File: src/rtl/rx_frame_fifo.sv
`default_nettype none
// ============================================================================
// Module   : rx_frame_fifo
// Brief    : Store-and-forward receive FIFO for the MAC RX AXI-Stream path.
//            Frames are released only once their last beat arrives with good
//            status; bad-status and overflowing frames are rolled back.
// Revision : 1.0 - initial release
// ============================================================================
module rx_frame_fifo #(
   parameter int DATA_WIDTH = 32,
   parameter int KEEP_WIDTH = DATA_WIDTH / 8,
   parameter int ADDR_WIDTH = 6
) (
   input  logic                  mac_clk,
   input  logic                  mac_rst,
   input  logic [DATA_WIDTH-1:0] s_axis_tdata,
   input  logic [KEEP_WIDTH-1:0] s_axis_tkeep,
   input  logic                  s_axis_tvalid,
   input  logic                  s_axis_tlast,
   input  logic                  s_axis_tuser,
   output logic                  s_axis_tready,
   output logic [DATA_WIDTH-1:0] m_axis_tdata,
   output logic [KEEP_WIDTH-1:0] m_axis_tkeep,
   output logic                  m_axis_tvalid,
   output logic                  m_axis_tlast,
   input  logic                  m_axis_tready,
   output logic [31:0]           stat_good_frames,
   output logic [31:0]           stat_bad_drops,
   output logic [31:0]           stat_ovf_drops,
   output logic [ADDR_WIDTH:0]   fifo_level
);

   localparam int                DEPTH      = 2 ** ADDR_WIDTH;
   localparam int                ENTRY_W    = 1 + KEEP_WIDTH + DATA_WIDTH;
   localparam logic [ADDR_WIDTH:0] FULL_LEVEL = (ADDR_WIDTH + 1)'(DEPTH);
   localparam logic [ADDR_WIDTH:0] PTR_ONE    = (ADDR_WIDTH + 1)'(1);

   typedef enum logic [0:0] {
      ACCEPT = 1'b0,
      DROP   = 1'b1
   } wr_state_t;

   logic [ENTRY_W-1:0] mem [DEPTH];

   wr_state_t           state, state_next;
   logic [ADDR_WIDTH:0] wr_ptr, wr_ptr_next;
   logic [ADDR_WIDTH:0] commit_ptr, commit_next;
   logic [ADDR_WIDTH:0] rd_ptr, rd_ptr_next;
   logic                mem_we;
   logic                inc_good, inc_bad, inc_ovf;
   logic                beat;
   logic                full;
   logic                load;

   // The MAC cannot be stalled, so ready simply follows reset release.
   assign s_axis_tready = mac_rst;
   assign beat          = s_axis_tvalid & mac_rst;
   assign full          = (wr_ptr - rd_ptr) == FULL_LEVEL;
   // Only committed entries are visible to the read side.
   assign load          = (rd_ptr != commit_ptr) && (!m_axis_tvalid || m_axis_tready);
   assign rd_ptr_next   = load ? rd_ptr + PTR_ONE : rd_ptr;

   // Write FSM: next state, pointer updates and statistics strobes.
   always_comb begin
      state_next  = state;
      wr_ptr_next = wr_ptr;
      commit_next = commit_ptr;
      mem_we      = 1'b0;
      inc_good    = 1'b0;
      inc_bad     = 1'b0;
      inc_ovf     = 1'b0;
      if (beat) begin
         case (state)
            ACCEPT: begin
               if (full) begin
                  // Out of room: roll back the partial frame.
                  wr_ptr_next = commit_ptr;
                  if (s_axis_tlast) inc_ovf = 1'b1;
                  else              state_next = DROP;
               end else begin
                  mem_we      = 1'b1;
                  wr_ptr_next = wr_ptr + PTR_ONE;
                  if (s_axis_tlast) begin
                     if (s_axis_tuser) begin
                        wr_ptr_next = commit_ptr;
                        inc_bad     = 1'b1;
                     end else begin
                        commit_next = wr_ptr + PTR_ONE;
                        inc_good    = 1'b1;
                     end
                  end
               end
            end
            DROP: begin
               if (s_axis_tlast) begin
                  inc_ovf    = 1'b1;
                  state_next = ACCEPT;
               end
            end
            default: state_next = ACCEPT;
         endcase
      end
   end

   // Write FSM state, pointers, counters and the registered level.
   always_ff @(posedge mac_clk) begin
      if (!mac_rst) begin
         state            <= ACCEPT;
         wr_ptr           <= '0;
         commit_ptr       <= '0;
         rd_ptr           <= '0;
         stat_good_frames <= '0;
         stat_bad_drops   <= '0;
         stat_ovf_drops   <= '0;
         fifo_level       <= '0;
      end else begin
         state      <= state_next;
         wr_ptr     <= wr_ptr_next;
         commit_ptr <= commit_next;
         rd_ptr     <= rd_ptr_next;
         fifo_level <= wr_ptr_next - rd_ptr_next;
         if (inc_good) stat_good_frames <= stat_good_frames + 32'd1;
         if (inc_bad)  stat_bad_drops   <= stat_bad_drops + 32'd1;
         if (inc_ovf)  stat_ovf_drops   <= stat_ovf_drops + 32'd1;
      end
   end

   // Frame buffer write port; contents need no reset since pointers gate reads.
   always_ff @(posedge mac_clk) begin
      if (mem_we) mem[wr_ptr[ADDR_WIDTH-1:0]] <= {s_axis_tlast, s_axis_tkeep, s_axis_tdata};
   end

   // Output register: refill when empty or when the current beat is taken.
   always_ff @(posedge mac_clk) begin
      if (!mac_rst) begin
         m_axis_tvalid <= 1'b0;
         m_axis_tdata  <= '0;
         m_axis_tkeep  <= '0;
         m_axis_tlast  <= 1'b0;
      end else if (load) begin
         {m_axis_tlast, m_axis_tkeep, m_axis_tdata} <= mem[rd_ptr[ADDR_WIDTH-1:0]];
         m_axis_tvalid <= 1'b1;
      end else if (m_axis_tready) begin
         m_axis_tvalid <= 1'b0;
      end
   end

endmodule
`default_nettype wire

File: config.mk
export PLATFORM = ihp-sg13g2
export DESIGN_NAME = rx_frame_fifo
export DESIGN_NICKNAME = d
export VERILOG_FILES = /design/src/rtl/rx_frame_fifo.sv
export SDC_FILE = /design/constraint.sdc
export NUM_CORES = 2
export LEC_CHECK = 0
export BUFFER_PORTS_ARGS = -buffer_cell sg13g2_buf_2
export CORE_ASPECT_RATIO = 1.2
export CORE_MARGIN = 25
export CORE_UTILIZATION = 54
export DETAILED_ROUTE_END_ITERATION = 10
export GPL_ROUTABILITY_DRIVEN = 1
export PLACE_DENSITY = 0.76
export SETUP_SLACK_MARGIN = 0.05
export SLEW_MARGIN = 20
export SYNTH_ARGS = -nofsm -noshare
export SYNTH_HDL_FRONTEND = slang
export SYNTH_SLANG_ARGS = --single-unit
File: constraint.sdc
create_clock -name mac_clk -period 1.9 [get_ports mac_clk]
set_input_delay 0.38 -clock mac_clk [delete_from_list [all_inputs] [get_ports mac_clk]]
set_output_delay 0.38 -clock mac_clk [all_outputs]
set_load 0.1 [all_outputs]
# After elaboration in Yosys (flattened, before gate mapping)
# Memory sizes are Yosys's and may differ from the RTL's. A register that Yosys moved wholly into a read port is not among the register bits.
# Cells that the tools add are included.
# word_totals
regBits	126
ramBits	2368
out_inout_bits	142
n_memories	1
# memory_table
name	depth	word_bits	read_ports	rd_ports_with_merged_regs	write_ports	line_no	rtl
mem	64	37	1	1	1	43	logic [ENTRY_W-1:0] mem [DEPTH];
# classes
add_sub_neg	7
n_eq_ne	2
n_mux	30
n_bitwise	3
n_reduce_logical	6
# ops
op	n
32-bit by 1-bit adder with 32-bit output (second input constant)	3
7-bit two-way mux	6
1-bit two-way mux	22
7-bit by 1-bit adder with 7-bit output (second input constant)	2
7-bit subtractor	2
7-bit == test (second input constant)	1
7-bit inequality test	1
1-bit case mux with 2 select lines	2
4-bit AND reduction	1
1-bit zero test	2
1-bit inverter	2
2-bit nonzero test	1
1-bit AND	1
1-bit logical AND	1
1-bit logical OR	1

# Depth between registers and ports, before layout
# depth
depth_word	7
depth_mapped	16

# Worst setup path before layout
# Ideal clock, no wire load.
# synth_timing
path_type	register to register
start	register stat_ovf_drops[12]
end	register stat_ovf_drops[31]
setup_time_ns	0.124
arrival_time_ns	2.079
required_time_ns	1.776
path_slack_ns	-0.303
path_stages_with_launch	14
path_buffers	3
period_less_slack_ns	2.203
path_cell_list	dfrbpq_1 buf_4 nand3_1 nor4_1 and4_1 nor2b_1 nand4_1 buf_4 nor3_2 and3_1 buf_2 nand4_1 xor2_1 nor2_1
# synth_between
elab_chain_cells	1
# synth_lines
element	line_no	rtl
from (decl)	29	output logic [31:0] stat_ovf_drops,
from (signal assigned)	124	if (inc_ovf) stat_ovf_drops <= stat_ovf_drops + 32'd1;
32-bit by 1-bit adder with 32-bit output	124	
# No other way between the ends.
# A chain may end at the register's enable or synchronous reset.

# Worst setup path in the final report
# layout_timing
start	register wr_ptr[3]
end	memory mem[28][19] in the netlist's numbering
# layout_between
elab_chain_cells	7
# layout_lines
element	line_no	rtl
from (decl)	46	logic [ADDR_WIDTH:0] wr_ptr, wr_ptr_next;
from (signal assigned)	118	wr_ptr <= wr_ptr_next;
7-bit subtractor	58	assign full = (wr_ptr - rd_ptr) == FULL_LEVEL;
7-bit == test	58	
1-bit two-way mux	75	if (full) begin
1-bit two-way mux	73	case (state)
1-bit two-way mux	72	if (beat) begin
1-bit two-way mux	130	if (mem_we) mem[wr_ptr[ADDR_WIDTH-1:0]] <= {s_axis_tlast, s_axis_tkeep, s_axis_tdata};
1-bit two-way mux (implied by the code)	130	
to (decl)	43	
# Parallel ways exist; a longest one is shown, timed or not.

==> results.md <==
- I/O Pins: between 150 and 200
- Largest net degree at the start of global routing: 17
- Final ANT Viol Nets: 0
- Fin. Hold Viols: 0
- Yosys cell types: 38
- Worst Path Arrival: 2.41 ns
- Final Max Slew Viols: 0
- DR vias: 71350
- TritonCTS Sinks: roughly 2500
- CP endpoint kind: flip-flop
- Crit path time final: 2.06 ns
- Cell Rows: 181
- Power density over the cells: between 500 and 600 nW/um2
- Critical Path Max Stage Delay: about 0.19 ns
- Placement Cell Area: between 200000 and 250000 um2
- Final nets: approximately 11000
- Vias per cell: around 6.3
- Finished Cell Area: roughly 270000 um2
- Fillers: 15392
- Tcrit/Tclk final: 108%
- WL Metal3: 210000 um
- Cell Int Power: 114 mW
- Switching power: about 24 mW
- Layout cell share with drive strength beyond 1: 13.7%
- RSZ-0062 raised after global routing: yes
- Failing checks: fanout limit, setup timing
- First-pass DRT Iterations: 5
- Critical-path top delay cell: dfrbpq_1
- Clk slew on worst S/H paths: approximately 0.020 ns
- CP Cell Sequence: xor2_1 -> nor4_2 -> buf_2 -> buf_8 -> and2_1 -> nor2_2 -> nand2_2 -> buf_8 -> nor3_2 -> buf_2 -> buf_1 -> nand2_2 -> buf_2 -> buf_8 -> buf_16 -> buf_1 -> mux2_1
- All-layer global routing usage: 12.9%
- Total of max-cap violations: 0
- Clock Latency Late Sink: about 0.47 ns
- Clock Skew: 0.0135 ns
- Global-route wire length before repair: roughly 670000 um
- CTS H-tree lvls: 6
- Drt total wl: ~480000 um
- Die Area: roughly 460000 um2
- Die Y: 736 um
- Synth warn: 1
- Total gr overflow: 0
- # DRC: 0
- Commonest non-fill, non-tap cell in the layout: tiehi
- Buffers on Ports: roughly 180
- Largest fanout on the critical path: 8
- Relative slew slack: between 70% and 80%
- Buffers from clock root to sink, at most: 4
- Clk network pwr share: around a third
- Leak pwr: between 9000 and 10000 nW
- Final WS setup: -0.157 ns
- Power share of the combinational group: 11.5%
- Hold Startpoint: s_axis_tdata[8]
- Max Used Layer: Metal5
- Register area: around 120000 um2
- Antenna violations before repair: 8
- Wire per inst: ~42 um
- Die width: slightly above 600 um
- CP Launch Type: flip-flop
- Area of the multi-input gates: 80600 um2
- Sw Ratio: around 18%
- Least-Margin Pin Slew: roughly 0.56 ns
- Post-synthesis register bit count: roughly 2500
- GP Congestion: 0.503
- WL Metal2: between 200000 and 300000 um
- Initial core utilization: 54.2%
- Required @ worst endpoint: about 2.3 ns
- Core Footprint: ~400000 um2
- Vias in the first global route: between 70000 and 80000
- Post-Synthesis Cells: about 7400
- CP Class: flip-flop to flip-flop
- CTS buffer count: just under 400
- Area growth, synth to finish: 27.0%
- Fmax: about 500 MHz
- Initial drt markers: about 4100
- DR WL Metal4: between 15000 and 20000 um
- Hold crit path type: input port to flip-flop
- Post-Syn Area: 212000 um2
- Worst setup startpoint: wr_ptr[3]
- Endpoints failing setup: just over 500
- Post-detail-place hpwl: ~350000 um
- Root Buffer Master: buf_16
- Pins over their fanout limit: 2
- Most frequent cells in the layout: 2531 x tiehi, 2506 x dfrbpq_1, 2398 x mux2_1
- Sequential share of power: a little over half
- Tap cells: 0
- Status: finished, violations left
- Syn avg cell area: 28.5 um2
- Reg2reg start: wr_ptr[3]
- Max IR drop VDD: 14700 uV
- Register area share after synthesis: a little under 60%
- CTS tree: built
- Pre-CTS setup slack: -0.306 ns
==> logic make-up after synthesis <==
family	after synthesis	synth area share [%]
multiplexers	3152	34.1
flip-flops	2531	58.5
buffers and inverters	920	3.65
AND/OR/NAND/NOR	569	2.32
AO/OA/AOI/OAI	140	0.635
XOR/XNOR	121	0.829
other	1	0.00342
==> state kept, by name, indices dropped and copies added, names as in the netlist <==
| signal | flops |
|---|---|
| stat_ovf_drops | 32 |
| state | 1 |
| fifo_level | 7 |
| rd_ptr | 7 |
| mem | 2368 |
| stat_bad_drops | 32 |
| commit_ptr | 7 |
| m_axis_tdata | 32 |
| m_axis_tkeep | 4 |
| m_axis_tvalid | 1 |
| m_axis_tlast | 1 |
| wr_ptr | 7 |
| stat_good_frames | 32 |
==> critical path: cells and delay by family (launching register included) <==
family,cells,cell delay [ns]
buffers and inverters,9,0.87
and+or+nand+nor,6,0.58
DFF,1,0.19
xor gates and xnor gates,1,0.14
muxes,1,0.13
==> power by group through the flow <==
stage                     sequential [mW]  combinational [mW]  clock [mW]
after floorplan                      76.5                10.5           0
after global placement               75.6                15.1           0
after detailed placement             75.7                15.1           0
after CTS                            75.1                15.5        46.7
after global routing                 75.2                16.6        48.7
final                                75.1                15.9        46.9
==> cells in the mapped netlist <==
library cell	number	share of area [%]
a21oi_2	1	0.0068
xnor2_1	72	0.49
mux4_1	753	14
nand3b_1	5	0.030
inv_2	1	0.0034
o21ai_1	44	0.19
nor2b_1	58	0.25
xor2_1	49	0.34
dfrbpq_1	2531	58
tiehi	1	0.0034
nor3_1	22	0.094
nor2_1	196	0.67
a22oi_1	8	0.041
nand3_1	33	0.14
or3_1	2	0.012
mux2_1	2399	21
a221oi_1	3	0.021
nand2_1	118	0.40
nor4_2	8	0.082
buf_4	25	0.17
nand2_2	1	0.0051
nor2_2	3	0.015
buf_1	496	1.7
and4_1	12	0.082
a21oi_1	73	0.31
nor4_1	1	0.0051
and2_1	29	0.12
nand4_1	28	0.14
or2_1	9	0.039
buf_16	2	0.043
or4_1	2	0.014
and3_1	14	0.084
buf_2	354	1.5
a21o_1	11	0.066
inv_1	29	0.074
nand2b_1	25	0.11
buf_8	13	0.14
nor3_2	3	0.023
==> layer usage <==
layer / vias up / global-route usage, %
Metal2: 34364 / 30.8
Metal5: - / 0
Metal3: 1551 / 21.0
Metal1: 35372 / -
Metal4: 63 / 0.784
==> worst paths after layout <==
path / endpoint / cells past startpoint / slack (ns)
min: mem[16][8] / 2 / 0.17
max reg2reg: mem[28][19] / 17 / -0.16
max: mem[28][19] / 17 / -0.16
min reg2reg: m_axis_tdata[4] / 2 / 0.31
==> repair_timing <==
item | CTS | global route
endpoints found under the setup margin | 2192 | 2153
gates resized for setup | 191 | 342
pin swaps | 27 | 80
setup buffers | 22 | 141
hold endpoints to repair | 11 | 2
hold buffers | 5 | 2
==> per-stage QoR <==
step	setup TNS [ns]	util, %	hold slack, ns	power [mW]	cells
3_5_place_dp	-112.94	62.6	0.300	90.8	10744
3_3_place_gp	-93.11	62.6	0.288	90.6	10743
6_report	-15.16	68.9	0.166	138	11309
5_1_grt	-168.03	68.9	0.00345	140	11308
2_1_floorplan	-0.754	-	0.299	86.9	9964
4_1_cts	-5.71	67.6	0.000422	137	11173
==> layout make-up <==
type                            instances  share of cell area [%]
Sequential cell                      2531                    46.1
Multi-Input combinational cell       3982                    30.0
Timing Repair Buffer                 1831                    10.3
Tie cell                             2531                    6.83
Clock buffer                          401                    6.76
Inverter                               30                  0.0614
Clock inverter                          2                 0.00607
Antenna cell                            1                 0.00202
No activity file was read; power rests on OpenSTA's default activity.
